--- config.mk ---
export PLATFORM = asap7
export DESIGN_NAME = fft_butterfly_r2
export DESIGN_NICKNAME = d
export VERILOG_FILES = /design/src/rtl/fft_pkg.sv /design/src/rtl/fft_scale_sat.sv /design/src/rtl/fft_butterfly_r2.sv
export SDC_FILE = /design/constraint.sdc
export NUM_CORES = 1
export LEC_CHECK = 0
export BUFFER_PORTS_ARGS = -buffer_cell BUFx2_ASAP7_75t_R
export CAP_MARGIN = 5
export CORE_UTILIZATION = 50
export CORNER = WC
export DETAILED_ROUTE_END_ITERATION = 8
export GPL_ROUTABILITY_DRIVEN = 0
export PLACE_DENSITY = 0.74
export SYNTH_ARGS = -nofsm -noshare
export SYNTH_HDL_FRONTEND = slang
export SYNTH_SLANG_ARGS = --single-unit
export TNS_END_PERCENT = 100
--- constraint.sdc ---
# times in ps, capacitances in fF
create_clock -name clk -period 590 [get_ports clk]
set_input_delay 29.5 -clock clk [delete_from_list [all_inputs] [get_ports clk]]
set_output_delay 29.5 -clock clk [all_outputs]
set_load 5 [all_outputs]
--- src/rtl/fft_pkg.sv ---
// fft_pkg: widths, saturation limits and complex sample type shared across the FFT datapath
package fft_pkg;
  localparam int DATA_W = 18;
  localparam int TAG_W = 10;
  localparam int SAT_MAX = (1 << (DATA_W - 1)) - 1;
  localparam int SAT_MIN = -(1 << (DATA_W - 1));
  typedef struct packed {
    logic signed [DATA_W-1:0] re;
    logic signed [DATA_W-1:0] im;
  } cplx_t;
endpackage

--- src/rtl/fft_scale_sat.sv ---
// fft_scale_sat: one butterfly component, optional halve then clip to DATA_W; macro BFLY_ROUND_EN rounds half up when halving
module fft_scale_sat #(
  parameter int DATA_W = fft_pkg::DATA_W
) (
  input  logic [DATA_W:0]   sum,
  input  logic              scale,
  output logic [DATA_W-1:0] res,
  output logic              sat
);
  logic signed [DATA_W+1:0] e, t;
`ifdef BFLY_ROUND_EN
  assign e = {sum[DATA_W], sum} + {{(DATA_W+1){1'b0}}, scale};
`else
  assign e = {sum[DATA_W], sum};
`endif
  assign t = scale ? e >>> 1 : e;
  // fits in DATA_W exactly when the top three bits agree
  assign sat = !(t[DATA_W+1:DATA_W-1] == '0 || t[DATA_W+1:DATA_W-1] == '1);
  assign res = !sat ? t[DATA_W-1:0] : t[DATA_W+1] ? {1'b1, {(DATA_W-1){1'b0}}} : {1'b0, {(DATA_W-1){1'b1}}};
endmodule

--- src/rtl/fft_butterfly_r2.sv ---
// fft_butterfly_r2: radix-2 DIT butterfly X=A+P, Y=A-P, two-stage valid/ready pipeline with scaling and sticky saturation flag
module fft_butterfly_r2 #(
  parameter int DATA_W = fft_pkg::DATA_W,
  parameter int TAG_W = fft_pkg::TAG_W
) (
  input  logic              clk,
  input  logic              rst_n,
  input  logic              in_valid,
  output logic              in_ready,
  input  logic [DATA_W-1:0] DinAR,
  input  logic [DATA_W-1:0] DinAI,
  input  logic [DATA_W-1:0] DinPR,
  input  logic [DATA_W-1:0] DinPI,
  input  logic [TAG_W-1:0]  in_tag,
  input  logic              scale_en,
  output logic              out_valid,
  input  logic              out_ready,
  output logic [DATA_W-1:0] DoutXR,
  output logic [DATA_W-1:0] DoutXI,
  output logic [DATA_W-1:0] DoutYR,
  output logic [DATA_W-1:0] DoutYI,
  output logic [TAG_W-1:0]  out_tag,
  output logic              ovf,
  input  logic              ovf_clr
);
  logic advance, s1_valid, s1_scale;
  logic [TAG_W-1:0] s1_tag;
  logic [3:0][DATA_W:0] s1_sum;
  logic [3:0][DATA_W-1:0] res;
  logic [3:0] sat;
  logic [DATA_W:0] ar, ai, pr, pi;
  assign ar = {DinAR[DATA_W-1], DinAR};
  assign ai = {DinAI[DATA_W-1], DinAI};
  assign pr = {DinPR[DATA_W-1], DinPR};
  assign pi = {DinPI[DATA_W-1], DinPI};
  assign advance = !out_valid || out_ready;
  assign in_ready = advance || !s1_valid;
  always_ff @(posedge clk) begin
    if (!rst_n) begin
      s1_valid <= 1'b0;
      s1_scale <= 1'b0;
      s1_tag <= '0;
      s1_sum <= '0;
    end else if (in_ready) begin
      s1_valid <= in_valid;
      if (in_valid) begin
        s1_scale <= scale_en;
        s1_tag <= in_tag;
        s1_sum <= {ai - pi, ar - pr, ai + pi, ar + pr};
      end
    end
  end
  for (genvar i = 0; i < 4; i++) begin : g_ss
    fft_scale_sat #(.DATA_W(DATA_W)) u_ss (
      .sum(s1_sum[i]),
      .scale(s1_scale),
      .res(res[i]),
      .sat(sat[i])
    );
  end
  always_ff @(posedge clk) begin
    if (!rst_n) begin
      out_valid <= 1'b0;
      DoutXR <= '0;
      DoutXI <= '0;
      DoutYR <= '0;
      DoutYI <= '0;
      out_tag <= '0;
      ovf <= 1'b0;
    end else begin
      if (advance) begin
        out_valid <= s1_valid;
        if (s1_valid) begin
          DoutXR <= res[0];
          DoutXI <= res[1];
          DoutYR <= res[2];
          DoutYI <= res[3];
          out_tag <= s1_tag;
        end
      end
      // a new saturation event outranks a simultaneous clear
      ovf <= (advance && s1_valid && |sat) || (ovf && !ovf_clr);
    end
  end
endmodule

--- asap7_excerpts/config.mk ---
# Some lines of asap7/config.mk
# A value set with ?= is a default, which the design's own settings replace.
export DONT_USE_CELLS          = *x1p*_ASAP7* *xp*_ASAP7*
export DONT_USE_CELLS          += SDF* ICG*
export PLACE_DENSITY ?= 0.60
export MIN_ROUTING_LAYER       ?= M2
export MIN_CLK_ROUTING_LAYER   ?= M4
export MAX_ROUTING_LAYER       ?= M7
--- asap7_excerpts/tech.lef ---
# Some lines of asap7/lef/asap7_tech_1x_201209.lef
LAYER M1
  TYPE ROUTING ;
  DIRECTION VERTICAL ;
  PITCH 0.036 ;
  WIDTH 0.018 ;
END M1
LAYER M2
  TYPE ROUTING ;
  DIRECTION HORIZONTAL ;
  WIDTH 0.018 ;
  PITCH 0.045 0.036 ;
END M2
LAYER M3
  TYPE ROUTING ;
  DIRECTION VERTICAL ;
  PITCH 0.036 ;
  WIDTH 0.018 ;
END M3
LAYER M4
  TYPE ROUTING ;
  DIRECTION HORIZONTAL ;
  PITCH 0.048 ;
  WIDTH 0.024 ;
END M4
LAYER M5
  TYPE ROUTING ;
  DIRECTION VERTICAL ;
  PITCH 0.048 ;
  WIDTH 0.024 ;
END M5
LAYER M6
  TYPE ROUTING ;
  DIRECTION HORIZONTAL ;
  PITCH 0.064 ;
  WIDTH 0.032 ;
END M6
LAYER M7
  TYPE ROUTING ;
  DIRECTION VERTICAL ;
  PITCH 0.064 ;
  WIDTH 0.032 ;
  TYPE ROUTING ;
  DIRECTION VERTICAL ;
END M7
# Some lines of asap7/lef/asap7sc7p5t_28_R_1x_220121a.lef
SITE asap7sc7p5t
  CLASS CORE ;
  SIZE 0.054 BY 0.270 ;
END asap7sc7p5t
--- asap7_excerpts/setRC.tcl ---
# Some lines of asap7/setRC.tcl
# Resistance in kohm and capacitance in fF, per um of wire. Final timing uses extracted values instead.
set_layer_rc -layer M2 -resistance 4.62311E-02 -capacitance 1.84542E-01
set_layer_rc -layer M3 -resistance 3.63251E-02 -capacitance 1.53955E-01
set_layer_rc -layer M4 -resistance 2.03083E-02 -capacitance 1.89434E-01
set_layer_rc -layer M5 -resistance 1.93005E-02 -capacitance 1.71593E-01
set_layer_rc -layer M6 -resistance 1.18619E-02 -capacitance 1.76146E-01
set_layer_rc -layer M7 -resistance 1.25311E-02 -capacitance 1.47030E-01
set_wire_rc -signal -resistance 3.23151E-02 -capacitance 1.73323E-01
set_wire_rc -clock -resistance 5.13971E-02 -capacitance 1.44549E-01
--- asap7_excerpts/cells.lib ---
/* Excerpt of the cell library that the flow read, with its values unchanged. Cells: for some kinds
   of gate, the type with the most total area after synthesis. It also covers part of the worst
   setup path after synthesis. Delay tables are given for some arcs of that path. Where several
   tables fit an arc's edges, the slowest sets its delay; tables that set no delay on this path are
   left out. All files have the units and conditions of the first. Everything else is left out. */
/* asap7/lib/NLDM/asap7sc7p5t_AO_RVT_SS_nldm_211120.lib.gz */
library (asap7sc7p5t_AO_RVT_SS_nldm_211120) {
  delay_model : table_lookup;
  capacitive_load_unit (1,ff);
  leakage_power_unit : "1pW";
  time_unit : "1ps";
  voltage_unit : "1V";
  nom_temperature : 100;
  nom_voltage : 0.63;
  operating_conditions (PVT_0P63V_100C) {
    process : 1;
    temperature : 100;
    voltage : 0.63;
  }
  lu_table_template (delay_template_7x7_x1) {
    variable_1 : input_net_transition;
    variable_2 : total_output_net_capacitance;
  }
  cell (AO211x2_ASAP7_75t_R) {
    area : 0.23328;
    pin (Y) {
      direction : output;
      function : "(A1 * A2) + (B) + (C)";
      timing () {
        related_pin : "A2";
        timing_sense : positive_unate;
        timing_type : combinational;
        cell_fall (delay_template_7x7_x1) {
          index_1 ("5, 10, 20, 40, 80, 160, 320");
          index_2 ("1.44, 2.88, 5.76, 11.52, 23.04, 46.08, 92.16");
          values ( \
            "36.123, 41.4152, 50.0794, 65.1881, 93.6047, 149.576, 261.168", \
            "37.5128, 42.806, 51.4702, 66.5741, 94.9998, 150.97, 262.563", \
            "39.7331, 45.0265, 53.6756, 68.8023, 97.2268, 153.193, 264.791", \
            "43.445, 48.8064, 57.4638, 72.5882, 101.01, 156.979, 268.571", \
            "48.8642, 54.361, 63.2076, 78.5059, 106.988, 162.958, 274.549", \
            "55.5983, 61.422, 70.7413, 86.394, 115.184, 171.226, 282.803", \
            "63.2199, 69.6723, 79.6327, 95.9427, 125.013, 181.213, 292.937" \
          );
        }
      }
    }
    pin (A1) {
      direction : input;
      capacitance : 0.843544;
      rise_capacitance : 0.834482;
      fall_capacitance : 0.843544;
    }
    pin (A2) {
      direction : input;
      capacitance : 0.793978;
      rise_capacitance : 0.789468;
      fall_capacitance : 0.793978;
    }
    pin (B) {
      direction : input;
      capacitance : 0.768002;
      rise_capacitance : 0.759513;
      fall_capacitance : 0.768002;
    }
    pin (C) {
      direction : input;
      capacitance : 0.807729;
      rise_capacitance : 0.807729;
      fall_capacitance : 0.805662;
    }
  }
}
/* asap7/lib/NLDM/asap7sc7p5t_INVBUF_RVT_SS_nldm_220122.lib.gz */
library (asap7sc7p5t_INVBUF_RVT_SS_nldm_211120) {
  lu_table_template (delay_template_7x7_x1) {
    variable_1 : input_net_transition;
    variable_2 : total_output_net_capacitance;
  }
  cell (BUFx2_ASAP7_75t_R) {
    area : 0.0729;
    leakage_power () {
      value : 1885.9;
    }
    pin (Y) {
      direction : output;
      function : "A";
    }
    pin (A) {
      direction : input;
      capacitance : 0.5065;
      rise_capacitance : 0.5065;
      fall_capacitance : 0.506375;
    }
  }
  cell (INVx1_ASAP7_75t_R) {
    area : 0.04374;
    pin (Y) {
      direction : output;
      function : "!A";
      timing () {
        related_pin : "A";
        timing_sense : negative_unate;
        timing_type : combinational;
        cell_rise (delay_template_7x7_x1) {
          index_1 ("5, 10, 20, 40, 80, 160, 320");
          index_2 ("0.72, 1.44, 2.88, 5.76, 11.52, 23.04, 46.08");
          values ( \
            "9.93603, 14.6233, 23.8787, 42.3144, 79.1168, 152.711, 299.817", \
            "11.7055, 16.4251, 25.6911, 44.1006, 80.8881, 154.471, 301.598", \
            "15.21, 20.0288, 29.3156, 47.7034, 84.4857, 158.116, 305.027", \
            "20.1677, 26.8262, 36.9058, 55.3468, 92.0173, 165.379, 312.396", \
            "26.7299, 36.0015, 49.924, 70.5385, 107.323, 180.453, 327.172", \
            "35.0102, 47.861, 67.3146, 96.2208, 137.845, 211.234, 357.597", \
            "45.5214, 63.2034, 89.6068, 130.32, 188.379, 272.288, 419.513" \
          );
        }
      }
    }
    pin (A) {
      direction : input;
      capacitance : 0.578766;
      rise_capacitance : 0.578766;
      fall_capacitance : 0.578112;
    }
  }
}
/* asap7/lib/NLDM/asap7sc7p5t_OA_RVT_SS_nldm_211120.lib.gz */
library (asap7sc7p5t_OA_RVT_SS_nldm_211120) {
  cell (OA211x2_ASAP7_75t_R) {
    area : 0.11664;
    leakage_power () {
      value : 2244.72;
    }
    pin (Y) {
      direction : output;
      function : "(A1 * B * C) + (A2 * B * C)";
    }
    pin (A1) {
      direction : input;
      capacitance : 0.452518;
      rise_capacitance : 0.450054;
      fall_capacitance : 0.452518;
    }
    pin (A2) {
      direction : input;
      capacitance : 0.481403;
      rise_capacitance : 0.481403;
      fall_capacitance : 0.480953;
    }
    pin (B) {
      direction : input;
      capacitance : 0.364942;
      rise_capacitance : 0.364942;
      fall_capacitance : 0.359935;
    }
    pin (C) {
      direction : input;
      capacitance : 0.375156;
      rise_capacitance : 0.375156;
      fall_capacitance : 0.368269;
    }
  }
}
/* asap7/lib/NLDM/asap7sc7p5t_SEQ_RVT_SS_nldm_220123.lib */
library (asap7sc7p5t_SEQ_RVT_SS_nldm_220123) {
  cell (DFFHQNx1_ASAP7_75t_R) {
    area : 0.2916;
    leakage_power () {
      value : 3148.24;
    }
    pin (QN) {
      direction : output;
      function : "IQN";
    }
    pin (CLK) {
      direction : input;
      capacitance : 0.446638;
      rise_capacitance : 0.446567;
      fall_capacitance : 0.446638;
    }
    pin (D) {
      direction : input;
      capacitance : 0.524726;
      rise_capacitance : 0.524726;
      fall_capacitance : 0.518657;
    }
    ff (IQN,IQNN) {
      clocked_on : "CLK";
      next_state : "!D";
    }
  }
}
/* asap7/lib/NLDM/asap7sc7p5t_SIMPLE_RVT_SS_nldm_211120.lib.gz */
library (asap7sc7p5t_SIMPLE_RVT_SS_nldm_211120) {
  lu_table_template (delay_template_7x7_x1) {
    variable_1 : input_net_transition;
    variable_2 : total_output_net_capacitance;
  }
  cell (FAx1_ASAP7_75t_R) {
    area : 0.20412;
    pin (CON) {
      direction : output;
      function : "(!A * !B) + (!A * !CI) + (!B * !CI)";
    }
    pin (SN) {
      direction : output;
      function : "(A * B * !CI) + (A * !B * CI) + (!A * B * CI) + (!A * !B * !CI)";
      timing () {
        related_pin : "CI";
        timing_sense : positive_unate;
        timing_type : combinational;
        when : "(!A * B)";
        cell_fall (delay_template_7x7_x1) {
          index_1 ("5, 10, 20, 40, 80, 160, 320");
          index_2 ("0.72, 1.44, 2.88, 5.76, 11.52, 23.04, 46.08");
          values ( \
            "56.3075, 78.4025, 122.069, 209.16, 383.219, 730.511, 1426.14", \
            "57.432, 79.6795, 123.472, 210.857, 384.517, 732.077, 1427.81", \
            "60.3118, 82.4697, 126.206, 213.681, 387.4, 735.113, 1430.65", \
            "65.8908, 87.9102, 131.954, 219.556, 393.274, 741.069, 1436.54", \
            "77.0041, 100.168, 144.873, 230.908, 405.218, 752.861, 1448.42", \
            "93.9464, 120.632, 168.31, 255.408, 429.187, 776.924, 1472.21", \
            "116.048, 148.639, 206.048, 303.409, 480.23, 825.524, 1520.3" \
          );
        }
      }
    }
    pin (A) {
      direction : input;
      capacitance : 1.68142;
      rise_capacitance : 1.68142;
      fall_capacitance : 1.67812;
    }
    pin (B) {
      direction : input;
      capacitance : 1.83977;
      rise_capacitance : 1.83875;
      fall_capacitance : 1.83977;
    }
    pin (CI) {
      direction : input;
      capacitance : 1.3961;
      rise_capacitance : 1.3915;
      fall_capacitance : 1.3961;
    }
  }
}
; Cells and area after synthesis, for the excerpt's cell types
[synth_cells_by_type]
columns = cell_type, n, total_area_um2
row1 = DFFHQNx1, 170, 49.572
row2 = OA211x2, 157, 18.312
row3 = BUFx2, 207, 15.090
row4 = INVx1, 168, 7.348
row5 = FAx1, 8, 1.633
row6 = AO211x2, 3, 0.700
row7 = other types (35), 691, 76.982
row8 = all cells, 1404, 169.638

; Cell delays on the worst setup path before layout
; Ideal clock, no wire load.
[synth_launch]
path_kind = input port to flip-flop
input_arrival_ps = 29.5
[synth_path_arcs]
columns = cell_type, pins, edges, in_slew_ps, fanout, output_load_fF, arc_delay_ps, out_arrival_ps
row1 = BUFx6f, A -> Y, fall -> fall, 0.0, 9, 7.21, 26.4, 55.9
row2 = XOR2x1, B -> Y, fall -> fall, 19.4, 4, 3.07, 46.3, 102.3
row3 = AND5x1, E -> Y, fall -> fall, 37.6, 2, 1.86, 51.6, 153.9
row4 = AO211x2, A2 -> Y, fall -> fall, 25.3, 2, 1.65, 41.5, 195.4
row5 = MAJx2, C -> Y, fall -> fall, 17.8, 1, 0.88, 42.8, 238.2
row6 = MAJx2, C -> Y, fall -> fall, 16.3, 4, 2.35, 47.9, 286.1
row7 = AO221x2, A2 -> Y, fall -> fall, 23.7, 2, 2.27, 62.8, 349.0
row8 = MAJx2, C -> Y, fall -> fall, 27.7, 1, 0.88, 45.5, 394.5
row9 = MAJx2, C -> Y, fall -> fall, 16.3, 1, 1.40, 44.3, 438.8
row10 = FAx1, CI -> SN, fall -> fall, 18.9, 1, 0.58, 55.6, 494.4
row11 = INVx1, A -> Y, fall -> rise, 37.8, 1, 0.45, 17.2, 511.6
row12 = OA211x2, A1 -> Y, rise -> rise, 19.5, 1, 0.51, 37.8, 549.4
row13 = BUFx2, A -> Y, rise -> rise, 16.1, 1, 0.52, 25.1, 574.6
[synth_path_end]
arrival_ps = 574.6
required_ps = 562.4
slack_ps = -12.1

==> results.json <==
{
  "setup_repair_after_global_routing_missed_its_margin": "no",
  "die_width_um": 20.4,
  "layout.cell_area.non_filler_um2": 182,
  "ys_warn_count": 1,
  "clk_root_buffer_cell": "BUFx4",
  "post_synth.cell_area_avg_um2": 0.121,
  "post-route-util_pct": 54.7,
  "worst_ir_drop_vdd_uv": 2150,
  "instances_no_fill": 1594,
  "core_region_area_um2": 332,
  "synth.ff_latch_count": 170,
  "cts_htree_levels": 4,
  "least_setup_slack_across_all_paths_after_layout_ps": 96.8,
  "tritoncts_num_sinks": 170,
  "tritoncts_buffer_count": 17,
  "grt_use_m4_pct": 3.39,
  "die_area_um2": 417,
  "crit_path_end_kind": "flop",
  "routedWlPerCell_um": 2.04,
  "path_clk_slew_ps": 27,
  "drt-total-wl_mm": 3.26,
  "maxCapViolations": 0,
  "clock_tree.buffer_depth": 2,
  "tritoncts": "built",
  "power.density_cell_area_nw_per_um2": 4590,
  "postSynthCellCount": 1404,
  "rows": 67,
  "layout.filler_cells": 1786,
  "synth.cell_area_um2": 170,
  "maximum_number_of_pins_on_one_net_before_global_route_repair": 117,
  "grt.total_usage_pct": 9.40,
  "detailroute.via_count": 11600,
  "max_slew_margin_pct": 19.5,
  "crit_path_start_kind": "flop",
  "outcome": "completed",
  "area_delta_synth_final_pct": 7.07,
  "setup_viol_count_final": 0,
  "first_pass_grt_wire_length_mm": 5.11,
  "layout.cells.most_common_list": "BUFx2 (242), DFFHQNx1 (169), INVx1 (168)",
  "grt_overflow_total": 0,
  "number_of_slew_limit_violations_in_the_final_report": 0,
  "die_span_y_um": 20.4,
  "hold_path.class": "in -> reg",
  "ant_nets": 0,
  "finalHoldViolations": 0,
  "routed_via_density": 7.28,
  "mostFrequentLayoutCell": "BUFx2",
  "final_worst_path_period_share_pct": 83.6,
  "criticalPathCategory": "reg -> reg",
  "whs_ps": 6.08,
  "number_of_iterations_in_the_first_detailed_routing_pass": 4,
  "layout_min_cycle_time_ps": 493,
  "n_antenna_cell": 0,
  "design.final.nets": 1543,
  "grt_most_used_layer": "M2",
  "clk-insertion-delay-late_ps": 126,
  "layout-drive-gt1-share_pct": 51.2,
  "placedInstanceArea_um2": 172,
  "globalRoutem3Util_pct": 16.0,
  "first_global_vias": 10300,
  "dpl_worst_slack_ps": -0.149,
  "place.detailed.hpwl_mm": 2.47,
  "crit_arrival_ps": 606,
  "drtIter0Drc": 256,
  "static_leakage_nw": 2060,
  "max_freq_ghz": 2.03,
  "post-place-cells": 1521,
  "actual_transition_at_the_worst_max_transition_pin_ps": 258,
  "start_util_pct": 51.1,
  "postSynthNetCount": 1500,
  "cp_data_required_time_ps": 703,
  "ports": 173,
  "sequential_fraction_of_the_synthesis_area_pct": 29.2,
  "io_buffer_count": 172,
  "drt_drc_violations_left": 0,
  "final.setup_skew_ps": 9.10,
  "critPathMaxFanout": 73,
  "synth.lib_cells_used.distinct": 41,
  "grt.m2_usage_pct": 24.7
}
-- worst paths after layout --
| path | startpoint | endpoint | slack [ps] | cells after the start |
|---|---|---|---|---|
| worst max-delay path | s1_valid$_SDFFE_PN0P_ | s1_tag[8]$_SDFFE_PN0P_ | 97 | 5 |
| worst min-delay path | rst_n | s1_sum[48]$_SDFFE_PN0P_ | 6 | 2 |
| worst max register to register | s1_valid$_SDFFE_PN0P_ | s1_tag[8]$_SDFFE_PN0P_ | 97 | 5 |
| worst min register to register | s1_sum[51]$_SDFFE_PN0P_ | s1_sum[51]$_SDFFE_PN0P_ | 88 | 1 |
-- critical path: stages (launching register included) --
cell and delay, ps:
DFFHQNx1 113, OR3x1 96, NAND2x1 45, BUFx5 104, NAND2x1 27, OA211x2 61
-- power by group --
| part | switching [W] | internal (W) | leakage, nW |
|---|---|---|---|
| Sequential | 0.0000172 | 0.000301 | 474 |
| Clock | 0.000104 | 0.000156 | 124 |
| Combinational | 0.000128 | 0.000126 | 1460 |
| Total | 0.000249 | 0.000583 | 2060 |
-- per-layer routing --
layer	vias up	wire [µm]	share of wire [%]
M7	-	0	0
M4	110	317	9.7
M5	0	99	3.0
M1	4664	-	-
M6	0	0	0
M3	568	1390	43
M2	6270	1450	44
-- cells by family (layout without fill, tap and decap cells) --
group	after synthesis	after routing	share of synthesized area, %
simple gates	255	255	13.3
compound gates	419	419	28.0
buf+inv	391	447	14.3
fa+ha+maj	69	69	5.68
flops	170	170	29.2
xor+xnor	100	100	9.47
-- flip-flops by register name, indices dropped and copies added (netlist names) --
signal and flops:
s1_tag 10, ovf 1, s1_sum 74, s1_valid 1
s1_scale 1, DoutYR 18, out_tag 10, DoutXI 18
DoutXR 18, out_valid 1, DoutYI 18
-- stage by stage --
step	power [W]	TNS (ps)
5_1_grt	0.000858	0
6_report	0.000834	0
3_3_place_gp	0.000576	0
4_1_cts	0.000836	0
2_1_floorplan	0.000551	0
3_5_place_dp	0.000578	-0.149
-- cells in the mapped netlist (all sizes together) --
library cell	count	share of area (%)
AND2	52	2.7
AND3	21	1.1
AND4	9	0.54
AND5	1	0.069
AO21	62	3.2
AO211	3	0.41
AO22	3	0.23
AO221	9	0.79
AO222	1	0.10
AO31	2	0.28
AO32	4	0.28
AOI21	15	1.0
AOI211	1	0.10
AOI22	1	0.086
AOI221	2	0.24
BUF	223	10
DFFHQN	170	29
FA	8	0.96
INV	168	4.3
MAJ	61	4.7
NAND2	108	5.6
NAND3	1	0.095
NOR2	22	1.1
OA21	79	4.8
OA211	157	11
OA222	1	0.10
OA31	1	0.13
OAI21	73	5.0
OAI22	5	0.43
OR2	10	0.53
OR3	29	1.5
OR4	2	0.12
XNOR2	70	6.6
XOR2	30	2.8
-- final cells by class --
cell class	instances	area [µm²]	area share, %
multi-input cells	843	95.9	52.8
flip-flops and latches	170	49.6	27.3
repair buffers	247	18.3	10.1
inverters	168	7.35	4.05
clock buffers	25	5.39	2.97
well taps	134	3.91	2.15
clock inverters	7	1.12	0.618
-- repair_timing --
item,CTS,global route
hold buffers,34,7
gates resized for setup,0,0
hold endpoints to repair,24,7
setup buffers,0,0
(Power assumes the default switching activity.)
